### config.mk
export PLATFORM = asap7
export DESIGN_NAME = if_stage
export DESIGN_NICKNAME = d
export VERILOG_FILES = /design/src/rtl/mips_pkg.sv /design/src/rtl/pc_next_sel.sv /design/src/rtl/if_stage.sv
export SDC_FILE = /design/constraint.sdc
export NUM_CORES = 1
export LEC_CHECK = 0
export ABC_AREA = 1
export BUFFER_PORTS_ARGS = -buffer_cell BUFx2_ASAP7_75t_R
export CORE_AREA = 1 1 14.7 14.9
export CORNER = WC
export DETAILED_ROUTE_END_ITERATION = 6
export DIE_AREA = 0 0 15.7 15.9
export GPL_ROUTABILITY_DRIVEN = 0
export PLACE_DENSITY = 0.95
export SLEW_MARGIN = 25
export SYNTH_ARGS = -nofsm -noshare
export SYNTH_HDL_FRONTEND = slang
export SYNTH_HIERARCHICAL = 1
export SYNTH_MINIMUM_KEEP_SIZE = 0
export SYNTH_SLANG_ARGS = --single-unit
### constraint.sdc
# times in ps, capacitances in fF
create_clock -name clk -period 1308 [get_ports clk]
set_input_delay 130.8 -clock clk [delete_from_list [all_inputs] [get_ports clk]]
set_output_delay 130.8 -clock clk [all_outputs]
set_load 1 [all_outputs]
### src/rtl/mips_pkg.sv
// mips_pkg: definitions shared by the instruction-fetch slice.
//   - if_state_e       : fetch FSM state encoding (IDLE, REQ, HOLD)
//   - OPCODE_*/TARGET_*: instruction field slice positions
//   - DEFAULT_RESET_PC : PC loaded on reset unless overridden
package mips_pkg;

  typedef enum logic [1:0] {
    IDLE = 2'd0,
    REQ  = 2'd1,
    HOLD = 2'd2
  } if_state_e;

  localparam int OPCODE_MSB = 31;
  localparam int OPCODE_LSB = 26;
  localparam int TARGET_MSB = 25;
  localparam int TARGET_LSB = 0;

  localparam logic [31:0] DEFAULT_RESET_PC = 32'h0000_0000;

endpackage

### src/rtl/pc_next_sel.sv
// pc_next_sel: combinational next-PC selection for the fetch stage.
// Ports:
//   pc_plus4      in  32  PC+4 of the retiring instruction
//   jump          in   1  jump request (highest priority)
//   jump_target   in  26  instr[25:0] of the retiring instruction
//   branch_taken  in   1  taken branch request
//   branch_offset in  32  sign-extended offset, in words
//   next_pc       out 32  selected next PC, word aligned
module pc_next_sel
  import mips_pkg::*;
(
  input  logic [31:0] pc_plus4,
  input  logic        jump,
  input  logic [25:0] jump_target,
  input  logic        branch_taken,
  input  logic [31:0] branch_offset,
  output logic [31:0] next_pc
);

  logic [31:0] jump_pc;
  logic [31:0] branch_pc;
  logic [31:0] sel_pc;

  // Jump keeps the 256 MB region of the delay-slot address.
  assign jump_pc   = {pc_plus4[31:28], jump_target, 2'b00};
  // Word offset scaled to bytes; modulo-2^32 so negative offsets wrap.
  assign branch_pc = pc_plus4 + (branch_offset << 2);

  always_comb begin
    sel_pc = pc_plus4;
    if (jump) begin
      sel_pc = jump_pc;
    end else if (branch_taken) begin
      sel_pc = branch_pc;
    end
  end

  assign next_pc = {sel_pc[31:2], 2'b00};

endmodule

### src/rtl/if_stage.sv
// if_stage: MIPS instruction-fetch stage. Owns the PC, fetches one word per
// req/ack transaction, holds it for downstream and drives the opcode into
// the main control decoder. The redirect is applied when the held word
// retires (HOLD with stall=0).
//
// Handshake: imem_req rises in REQ and stays high, with imem_addr stable,
// until a cycle where imem_ack=1; imem_rdata is captured in that same cycle
// and imem_req drops on the next edge. Acks outside REQ are ignored.
//
// Ports:
//   clk, reset            clock, synchronous active-high reset
//   imem_req/addr         fetch request and word-aligned address (= PC)
//   imem_ack/rdata        memory response
//   stall                 downstream not ready; freezes HOLD
//   branch_taken/offset   branch redirect from the datapath
//   jump/jump_target      jump redirect from the decoder
//   instr/opcode          held instruction and its opcode field
//   pc_plus4              PC+4 of the held instruction
//   instr_valid           held instruction is valid
//   dbg_state             current FSM state for observation
module if_stage
  import mips_pkg::*;
#(
  parameter logic [31:0] RESET_PC = DEFAULT_RESET_PC
) (
  input  logic        clk,
  input  logic        reset,
  output logic        imem_req,
  output logic [31:0] imem_addr,
  input  logic        imem_ack,
  input  logic [31:0] imem_rdata,
  input  logic        stall,
  input  logic        branch_taken,
  input  logic [31:0] branch_offset,
  input  logic        jump,
  input  logic [25:0] jump_target,
  output logic [31:0] instr,
  output logic [5:0]  opcode,
  output logic [31:0] pc_plus4,
  output logic        instr_valid,
  output if_state_e   dbg_state
);

  if_state_e   state_q;
  logic [31:0] pc_q;
  logic [31:0] pc_d;
  logic [31:0] instr_q;
  logic        valid_q;
  logic        req_q;

  assign pc_plus4 = pc_q + 32'd4;

  pc_next_sel u_pc_next_sel (
    .pc_plus4     (pc_plus4),
    .jump         (jump),
    .jump_target  (jump_target),
    .branch_taken (branch_taken),
    .branch_offset(branch_offset),
    .next_pc      (pc_d)
  );

  always_ff @(posedge clk) begin
    if (reset) begin
      state_q <= IDLE;
      pc_q    <= RESET_PC;
      instr_q <= 32'h0;
      valid_q <= 1'b0;
      req_q   <= 1'b0;
    end else begin
      case (state_q)
        IDLE: begin
          state_q <= REQ;
          req_q   <= 1'b1;
        end
        REQ: begin
          if (imem_ack) begin
            instr_q <= imem_rdata;
            valid_q <= 1'b1;
            req_q   <= 1'b0;
            state_q <= HOLD;
          end
        end
        HOLD: begin
          // Redirect inputs only matter on the retire edge.
          if (!stall) begin
            pc_q    <= pc_d;
            valid_q <= 1'b0;
            req_q   <= 1'b1;
            state_q <= REQ;
          end
        end
        default: begin
          state_q <= IDLE;
          req_q   <= 1'b0;
          valid_q <= 1'b0;
        end
      endcase
    end
  end

  assign imem_req    = req_q;
  assign imem_addr   = pc_q;
  assign instr       = instr_q;
  assign opcode      = instr_q[OPCODE_MSB:OPCODE_LSB];
  assign instr_valid = valid_q;
  assign dbg_state   = state_q;

endmodule
==> out/metrics.yaml, run 1 <==
outcome: "complete, no violations"
ys.flop_type: "DFFHQNx1"
via_per_inst: 7.21
synth.yosys.seq_area_share_pct: 17.3
syn_area_per_cell_um2: 0.109
fin_nets: 1263
instances_no_fill: 1273
final_area_um2: 126
drc: 0
port_buffers: 199
track_usage_pct: 13.0
max-clock-path-buffers: 2
cp_max_fo: 7
layout_min_cycle_time_ps: 858
fin_util_pct: 66.9
cp_slowest_cell: "DFFHQNx1"
antenna_left: 0
grt_first_pass_wirelength_um: 4160
diodes: 0
drt_iter0_drc: 118
synthMostInstantiatedCell: "INVx1"
yosysWarnings: 33
crit_chain: "NOR2x2 -> NAND2x2 -> NOR2x2 -> AND2x2 -> XOR2x2 -> XOR2x2 -> NAND2x2 -> OAI21x1 -> NOR2x1 -> AOI21x1 -> AOI21x1 -> AND2x2 -> OAI21x1 -> NAND2x2 -> OR4x1 -> OA211x2"
clock.fmax_mhz: 1170
clock_latency_ps: 92
detailed_place.area_um2: 123
wl_m3_um: 1330
cts_root_buf: "BUFx4"
fin_skew_ps: 7.71
placed_cells: 1255
r2r_slack_ps: 450
hp-class: "in -> reg"
setup-tns-final_ps: 0
synth_cells: 1032
synth_area_leaders: "DFFHQNx1 17%, OAI21x1 9.3%, NAND2x1 9.2%, XOR2x2 7.5%, NOR2x1 7.4%"
slowest_delay_ps: 132
cts_max_level: 3
grt_start_max_net_pins: 43
rsz0062_at_grt: "no"
cts_resized: 0
dieArea_um2: 250
relSlewSlack_pct: 30.9
areaGrowthSynthToFinish_pct: 11.7
postLayoutSetupSlackWorst_ps: 450
path_class: "reg -> reg"
wl_m4_um: 356
overflow: 0
wirelength_um: 2690
cts_buffers: 9
worst_setup_path_start_kind: "register"
ir_drop_uv: 596
worstPathArrival_ps: 944
num_io_pins: 202
crit_top_cell: "NAND2x2"
ys_ff_latch: 67
cts_setup_buffers: 0
setup_viol: 0
vias: 9179
synthTopCellsByCount: "161 x INVx1, 119 x NAND2x1, 95 x NOR2x1"
dr.pass1.iters: 4
worstPathRequired_ps: 1394
cp_top_family: "simple AND/OR/NAND/NOR gates"
start_util_pct: 59.9
tightest_slew_ps: 221
post-route-period-util_pct: 65.6
clk_pin_slew_ps: 37
cts_tree: "done"
slew_viol_final: 0
rows: 51
dpl_worst_slack_ps: 460
drv_cap: 0
yosysTopAreaCellShare_pct: 17.3
holdBufCountCts: 0
final_layout_size_suffix_gt1_share_pct: 40.1
p_leak_nw: 1610
die_x_um: 15.7
pwr_density_cell_nw_per_um2: 1160
routedWlPerCell_um: 2.11
synth.cell_area_um2: 113
cts.sinks: 67
async_flop_share_pct: 0
hold_viol: 0
synth_area_leader_cell: "DFFHQNx1"
setup.worst_path.end_class: "register"
dp.final_hpwl_um: 2260
path_buf_inv: 0
wl_m2_um: 822
yosys.cell_types.count: 43
grt_pass1_vias: 8880
die_h_um: 15.9
core_um2: 188
-- power breakdown --
| part | total [mW] | switching (mW) | internal, mW |
|---|---|---|---|
| combinational | 0.0484 | 0.0261 | 0.0209 |
| sequential | 0.0531 | 0.00179 | 0.0512 |
| clock | 0.0438 | 0.0180 | 0.0257 |
-- layout make-up --
| cell class | count | area (µm²) |
|---|---|---|
| multi-input combinational | 712 | 78.3 |
| timing repair buffer | 202 | 14.8 |
| clock inverter | 3 | 0.262 |
| clock buffer | 13 | 2.07 |
| fill | 929 | 62.3 |
| tie | 2 | 0.0875 |
| tap | 102 | 2.97 |
| sequential | 67 | 19.6 |
| inverter | 172 | 7.81 |
-- metal layers --
metal | track usage, % | part of all wire (%) | vias up
M1 | - | - | 3554
M2 | 25.7 | 31 | 4752
M3 | 27.8 | 49 | 707
M4 | 4.45 | 13 | 166
M5 | 4.73 | 6.8 | 0
M6 | 0 | 0 | 0
M7 | 0 | 0 | -
-- state kept, by name, indices dropped and copies added (netlist names) --
signal,count
imem_addr,32
instr_valid,1
dbg_state,2
instr,32
-- placed cells by master (no fill, tap or decap), types with 2 or more instances in the layout --
| cell type | n |
|---|---|
| BUFx2 | 201 |
| INVx3 | 2 |
| AO22x1 | 6 |
| OAI21x1 | 90 |
| AO21x1 | 35 |
| OA211x2 | 33 |
| NAND3x1 | 11 |
| XNOR2x1 | 2 |
| BUFx4 | 9 |
| XOR2x2 | 53 |
| NOR2x1 | 95 |
| NOR2x2 | 15 |
| NOR3x1 | 2 |
| AND2x4 | 2 |
| XNOR2x2 | 9 |
| NAND2x2 | 15 |
| OR2x2 | 2 |
| INVx2 | 12 |
| INVx6 | 2 |
| OR4x1 | 33 |
| AND2x2 | 27 |
| DFFHQNx1 | 66 |
| BUFx24 | 2 |
| MAJx2 | 8 |
| AND3x1 | 4 |
| NAND2x1 | 119 |
| OAI22x1 | 5 |
| INVx1 | 158 |
| OR3x1 | 4 |
| XOR2x1 | 2 |
| AOI21x1 | 63 |
| OA21x2 | 69 |
| TIELOx1 | 2 |
-- through the flow --
stage,hold WS (ps),total power [mW]
floorplan,94.9,0.0929
global placement,98.7,0.102
detailed placement,103,0.103
CTS,50.8,0.145
global route,50.6,0.149
finish,52.6,0.145
-- final timing paths --
kind | end | startpoint | depth (start not counted)
worst min register to register | instr_valid | instr_valid | 2
worst max register to register | imem_addr[22] | imem_addr[2] | 16
worst max-delay path | imem_addr[22] | imem_addr[2] | 16
worst min-delay path | dbg_state[1] | reset | 2
-- worst reg2reg max path: cells and delay by family, from the launching register on --
kind            cells  stage delay (ps)
simple gates        9              373
compound gates      5              208
xor+xnor            2              139
flops               1              132
-- kinds of logic after synthesis --
logic type,after synthesis,synth area share [%]
AOI/OAI and AO/OA,305,30.1
xor gates and xnor gates,66,9.45
adders and majority gates,9,1.11
buffers and inverters,252,13.1
DFF,67,17.3
other,1,0.0388
and+or+nand+nor,332,28.9
No activity file was read; power rests on OpenSTA's default activity.
==> run 2, diff against run 1 <==
Settings changed: ABC_AREA 1 to 0, CORE_AREA 1 1 14.7 14.9 to 1 1 14.6 14.8, DIE_AREA 0 0 15.7 15.9 to 0 0 15.6 15.8, PLACE_DENSITY 0.95 to 0.9.
Clock period 1308 ps to 800 ps, I/O delays scaled along.
==> run 2 against run 1 <==
Against the previous run:
- combinational power is 54% higher
- non-clock buffer count grew 72
- critical path depth fell by 3
- design area fell by 7.5%
- register-to-register slack worse by 450 ps
- area after synthesis is 12% lower
- critical path type unchanged
- critical endpoint is now imem_addr[23]
- largest power group unchanged
- highest routed layer is now M7
==> out/metrics.yaml, run 2 <==
outcome: "complete, no violations"
grt_first_pass_wirelength_um: 3560
cp_top_family: "simple AND/OR/NAND/NOR gates"
grt_pass1_vias: 7575
areaGrowthSynthToFinish_pct: 17.2
synth_area_leaders: "DFFHQNx1 20%, OA211x2 8.9%, BUFx2 8.0%, NAND2x1 7.9%, AND2x2 6.5%"
die_h_um: 15.8
cp_max_fo: 5
yosys.cell_types.count: 39
setup.worst_path.end_class: "register"
cp_slowest_cell: "OR5x1"
worstPathArrival_ps: 866
final_layout_size_suffix_gt1_share_pct: 57.3
synth.cell_area_um2: 99.3
syn_area_per_cell_um2: 0.115
cts_max_level: 3
worstPathRequired_ps: 868
drt_iter0_drc: 254
clock_latency_ps: 90
r2r_slack_ps: 2
worst_r2r_path_depth: 13
mostFrequentLayoutCell: "BUFx2"
dp.final_hpwl_um: 1900
p_clk_share_pct: 31.0
antenna_left: 0
vias: 8321
cts_tree: "done"
ir_drop_uv: 1200
async_flop_share_pct: 0
n_fill_cell: 872
slowest_delay_ps: 97
hold_ws_ps: 13.0
dr.pass1.iters: 4
drv_cap: 0
mostFrequentLayoutCells: "264 x BUFx2, 90 x NAND2x1, 86 x INVx1"
p_sw_share_pct: 27.1
rows: 50
num_io_pins: 202
overflow: 0
routedWlPerCell_um: 2.05
clock.fmax_mhz: 1250
fin_nets: 1129
yosysTopAreaCellShare_pct: 19.7
port_buffers: 199
power.switching_mw: 0.0635
p_leak_nw: 1660
dieArea_um2: 246
cts_root_buf: "BUFx4"
core_um2: 183
combPwrFrac_pct: 31.8
ys_ff_latch: 67
crit_chain: "OR5x1 -> OR3x1 -> OR3x1 -> XNOR2x2 -> BUFx3 -> MAJx2 -> MAJx2 -> MAJx2 -> AO221x2 -> XNOR2x2 -> OA21x2 -> OA31x2 -> OA211x2"
synthMostInstantiatedCell: "BUFx2"
wirelength_um: 2340
dpl_worst_slack_ps: -7.43
drc: 0
start_util_pct: 54.3
max-clock-path-buffers: 2
hold_start: "reset"
tightest_slew_ps: 225
grt_start_max_net_pins: 65
reg2reg_from: "imem_addr[5]"
slew_viol_final: 0
hold_viol: 0
fin_skew_ps: 5.42
postLayoutSetupSlackWorst_ps: 2.47
yosysWarnings: 33
path_class: "reg -> reg"
hp-class: "in -> reg"
cts_buffers: 9
crit_top_cell: "MAJx2"
holdBufCountCts: 0
post-route-period-util_pct: 99.7
cts.sinks: 67
pwr-share-seq_pct: 37.2
rsz0062_at_grt: "yes"
setup_viol: 0
synthTopCellsByCount: "109 x BUFx2, 90 x NAND2x1, 87 x INVx1"
p_int_mw: 0.169
clk_pin_slew_ps: 33
pwr_density_cell_nw_per_um2: 2010
die_x_um: 15.6
layout_min_cycle_time_ps: 798
r2r_end: "imem_addr[23]"
min_path_cells: 2
synth.yosys.seq_area_share_pct: 19.7
diodes: 0
synth_area_leader_cell: "DFFHQNx1"
synth_cells: 864
path_buf_inv: 1
worst_setup_path_start_kind: "register"
track_usage_pct: 11.0
relSlewSlack_pct: 29.8
via_per_inst: 7.32
ys.flop_type: "DFFHQNx1"
holdPathEnd: "instr_valid"
==> run 2: per-stage QoR <==
step                      cell area (µm²)  setup TNS, ps  power, mW  util, %  instances
final                                 116              0      0.234     63.6       1137
after global routing                  116          -66.8      0.241     63.6       1137
after CTS                             115              0      0.234     63.1       1128
after detailed placement              113          -15.5      0.164     61.7       1111
after global placement                113              0      0.163     61.7       1111
after floorplan                      99.8           -670      0.147        -        865
==> run 2: worst max path at each step <==
stage	end	from	cells after the start
floorplan	imem_addr[24]	imem_addr[2]	16
global placement	imem_addr[20]	imem_addr[2]	14
detailed placement	imem_addr[23]	imem_addr[2]	13
CTS	imem_addr[23]	imem_addr[5]	13
global route	imem_addr[20]	imem_addr[5]	14
finish	imem_addr[23]	imem_addr[5]	13
==> run 2: cell families after synthesis <==
group / count (synthesis) / share of synthesized area [%]
compound gates: 202 / 24.6
xor+xnor: 75 / 12.1
fa+ha+maj: 28 / 3.77
buf+inv: 205 / 12.9
flops: 67 / 19.7
other cells: 1 / 0.0440
simple gates: 286 / 26.9
==> run 2: cell type report <==
class                           instances  area [µm²]  area share [%]
Multi-Input combinational cell        591        67.2            57.8
Inverter                               87        3.83            3.29
Tap cell                              100        2.92            2.50
Tie cell                                2      0.0875          0.0751
Timing Repair Buffer                  274        20.4            17.5
Clock buffer                           16        2.41            2.07
Sequential cell                        67        19.6            16.8
==> run 2: what timing repair did <==
item                                    4_1_cts  5_1_grt
resized for setup                             1        9
endpoints found under the setup margin        8       13
setup buffers                                 1        7
pin swaps                                     2        4
hold endpoints to repair                      0        0
==> run 2: layer usage <==
layer	vias up	GRT usage [%]	routed length, µm
M1	3221	-	-
M2	4340	25.5	839
M3	627	21.3	1050
M4	129	2.73	308
M5	2	4.27	128
M6	2	0.0256	0
M7	-	0.233	5
==> run 2: worst reg2reg max path, delay by kind of cell, from the launching register on <==
family | cells | stage delay [ps]
flip-flops | 1 | 85
adder cells (fa/ha/maj) | 3 | 138
buffers and inverters | 1 | 35
AND/OR/NAND/NOR | 3 | 226
AO/OA/AOI/OAI | 4 | 182
XOR/XNOR | 2 | 111
==> run 2: power groups by stage <==
stage	Combinational [mW]	Clock [mW]	Sequential, mW
after floorplan	0.0570	0	0.0902
after detailed placement	0.0734	0	0.0902
after global placement	0.0725	0	0.0901
final	0.0745	0.0726	0.0872
after CTS	0.0736	0.0734	0.0872
after global routing	0.0778	0.0760	0.0874
==> run 3, diff against run 2 <==
Settings changed: CORE_AREA 1 1 14.6 14.8 to 1 1 15 15.2, DIE_AREA 0 0 15.6 15.8 to 0 0 16 16.2, SYNTH_HIERARCHICAL 1 to unset, SYNTH_MINIMUM_KEEP_SIZE 0 to unset.
==> run 3 against run 2 <==
Against the previous run:
- the flow now finishes with violations (setup timing)
- clock-buffer cell count decreased by 6
- register-to-register slack got worse by 17 ps
- hold slack gained 16 ps
- global-route usage up 0.95 points
- area after synthesis rose by 7.8%
- sequential share of layout area decreased by 1.9 points
- clock skew is 2.6 ps higher
- cell count is 9.9% higher
- first-iteration DRC count decreased by 37%
- die area increased by 5.2%
- combinational power down 5.6%
- critical path type unchanged
- largest cell class unchanged
==> out/metrics.yaml, run 3 <==
rows: 52
die_h_um: 16.2
fin_nets: 1238
holdBufCountCts: 0
p_sw_share_pct: 32.2
ys.flop_type: "DFFHQNx1"
clock_latency_ps: 95
cts_max_level: 3
path_class: "reg -> reg"
hold_start: "imem_rdata[27]"
rsz0062_at_grt: "yes"
worstPathArrival_ps: 882
power_mw: 0.219
layout_min_cycle_time_ps: 815
synthTopCellsByCount: "108 x INVx1, 92 x BUFx2, 78 x NAND2x1"
tightest_slew_ps: 226
dieArea_um2: 259
clock.fmax_mhz: 1230
yosysWarnings: 1
wl_m4_um: 347
wirelength_um: 2690
antenna_left: 0
cp_max_fo: 12
vias: 9507
hold_viol: 0
setup-tns-final_ps: -60.6
pwr-share-seq_pct: 38.3
cts_buffers: 9
multi_input_area_um2: 75.2
via_per_inst: 7.61
syn_area_per_cell_um2: 0.113
synthMostInstantiatedCell: "INVx1"
min_path_cells: 2
synth.yosys.seq_area_share_pct: 17.7
fin_skew_ps: 7.97
core_um2: 196
grt_first_pass_wirelength_um: 4130
mostFrequentLayoutCell: "BUFx2"
ff_latch_area_um2: 19.0
async_flop_share_pct: 0
clk_pin_slew_ps: 43
largest_reg_flops: 32
cts.sinks: 65
final_layout_size_suffix_gt1_share_pct: 51.5
setup.worst_path.end_class: "register"
combPwrFrac_pct: 32.0
setup_viol: 8
drc: 0
dp.final_hpwl_um: 2100
hp-class: "in -> reg"
post-route-period-util_pct: 102
routedWlPerCell_um: 2.15
worst_r2r_path_depth: 15
start_util_pct: 54.7
drv_cap: 0
ir_drop_uv: 1240
slew_viol_final: 0
worstPathRequired_ps: 868
power.switching_mw: 0.0706
p_leak_nw: 1720
grt_start_max_net_pins: 55
synth_cells: 944
mostFrequentLayoutCells: "267 x BUFx2, 107 x INVx1, 77 x NAND2x1"
postLayoutSetupSlackWorst_ps: -14.8
overflow: 0
instances_no_fill: 1249
violations: "setup timing"
drt_iter0_drc: 159
wl_m2_um: 928
yosys.cell_types.count: 43
max-clock-path-buffers: 2
crit_start: "imem_addr[2]"
p_clk_share_pct: 29.7
relSlewSlack_pct: 29.5
diodes: 0
detailed_place.area_um2: 122
synth_area_leaders: "DFFHQNx1 18%, XNOR2x2 8.8%, OA211x2 7.3%, NAND2x1 6.4%, BUFx2 6.3%"
n_fill_cell: 934
die_x_um: 16
dr.pass1.iters: 4
ys_ff_latch: 65
final_area_um2: 127
worst_setup_path_start_kind: "register"
num_io_pins: 202
wl_m3_um: 1320
pwr_density_cell_nw_per_um2: 1730
synth.cell_area_um2: 107
yosysTopAreaCellShare_pct: 17.7
cts_root_buf: "BUFx4"
areaGrowthSynthToFinish_pct: 18.7
grt_pass1_vias: 8504
cts_tree: "done"
outcome: "finished, violations left"
p_int_mw: 0.147
placed_cells: 1210
reg2reg_from: "imem_addr[2]"
synth_area_leader_cell: "DFFHQNx1"
port_buffers: 195
track_usage_pct: 12.0
run 3: cell count changes in the layout (fill, tap and decap cells not counted), moves of 17 or more:
cell | before | now
MAJx2 | 27 | 10
XNOR2x2 | 36 | 59
XOR2x2 | 37 | 4
AND3x1 | 7 | 36
OA21x2 | 16 | 38
INVx1 | 86 | 107
NOR2x1 | 13 | 32
AND2x2 | 70 | 45
run 3: critical path, cell delays in order (launching register included):
cell	delay, ps
DFFHQNx1	96
BUFx3	40
OR5x1	73
OR4x1	65
BUFx6f	39
XNOR2x2	48
INVx2	19
XNOR2x2	57
OR4x1	68
OR3x1	47
OA211x2	64
AO21x1	45
AO21x1	35
AND3x1	29
XNOR2x1	34
AOI211x1	23
run 3: layout make-up:
type / instances / area share, %
Tap cell: 104 / 2.39
Clock buffer: 10 / 1.07
Inverter: 113 / 3.97
Sequential cell: 65 / 14.9
Tie cell: 4 / 0.138
Clock inverter: 6 / 0.872
Timing Repair Buffer: 291 / 17.5
Multi-Input combinational cell: 656 / 59.2
run 3: kinds of logic (layout without fill, tap and decap cells):
family | after synthesis | in the layout | synth area share, %
and+or+nand+nor | 311 | 311 | 27.1
AOI/OAI and AO/OA | 263 | 263 | 30.6
buffers and inverters | 222 | 420 | 12.4
xor gates and xnor gates | 70 | 70 | 10.6
DFF | 65 | 65 | 17.7
adders and majority gates | 12 | 12 | 1.61
other | 1 | 4 | 0.0409
run 3: path summary, 6_finish.rpt:
kind	slack [ps]	end
worst min-delay path	29	instr[27]
worst min register to register	96	imem_addr[5]
worst max-delay path	-15	imem_addr[27]
worst max register to register	-15	imem_addr[27]
run 3: what timing repair did:
item	CTS	global route
setup endpoints to repair	13	16
setup buffers	6	13
resized for setup	11	10
pin swaps	12	20
run 3: layer usage:
metal  GRT usage (%)  vias up  part of all wire, %
M1                 -     3611                    -
M2              26.6     5050                   35
M6                 0        0                    0
M3              25.2      728                   49
M5              2.56        0                  3.3
M4              3.48      118                   13
M7                 0        -                    0
run 3: through the flow:
step	hold WS, ps	setup WS [ps]	util [%]
6_report	28.6	-14.8	65.0
5_1_grt	22.1	-32.7	65.0
3_3_place_gp	96.2	-7.72	62.3
4_1_cts	27.3	-14.7	64.0
2_1_floorplan	94.5	-48.9	-
3_5_place_dp	96.1	-9.30	62.3
run 3: power groups by stage:
stage / clock network (mW) / registers, mW / logic (mW)
final: 0.0651 / 0.0840 / 0.0703
after CTS: 0.0653 / 0.0840 / 0.0691
after global placement: 0 / 0.0871 / 0.0676
after detailed placement: 0 / 0.0871 / 0.0685
after floorplan: 0 / 0.0870 / 0.0531
after global routing: 0.0678 / 0.0842 / 0.0733
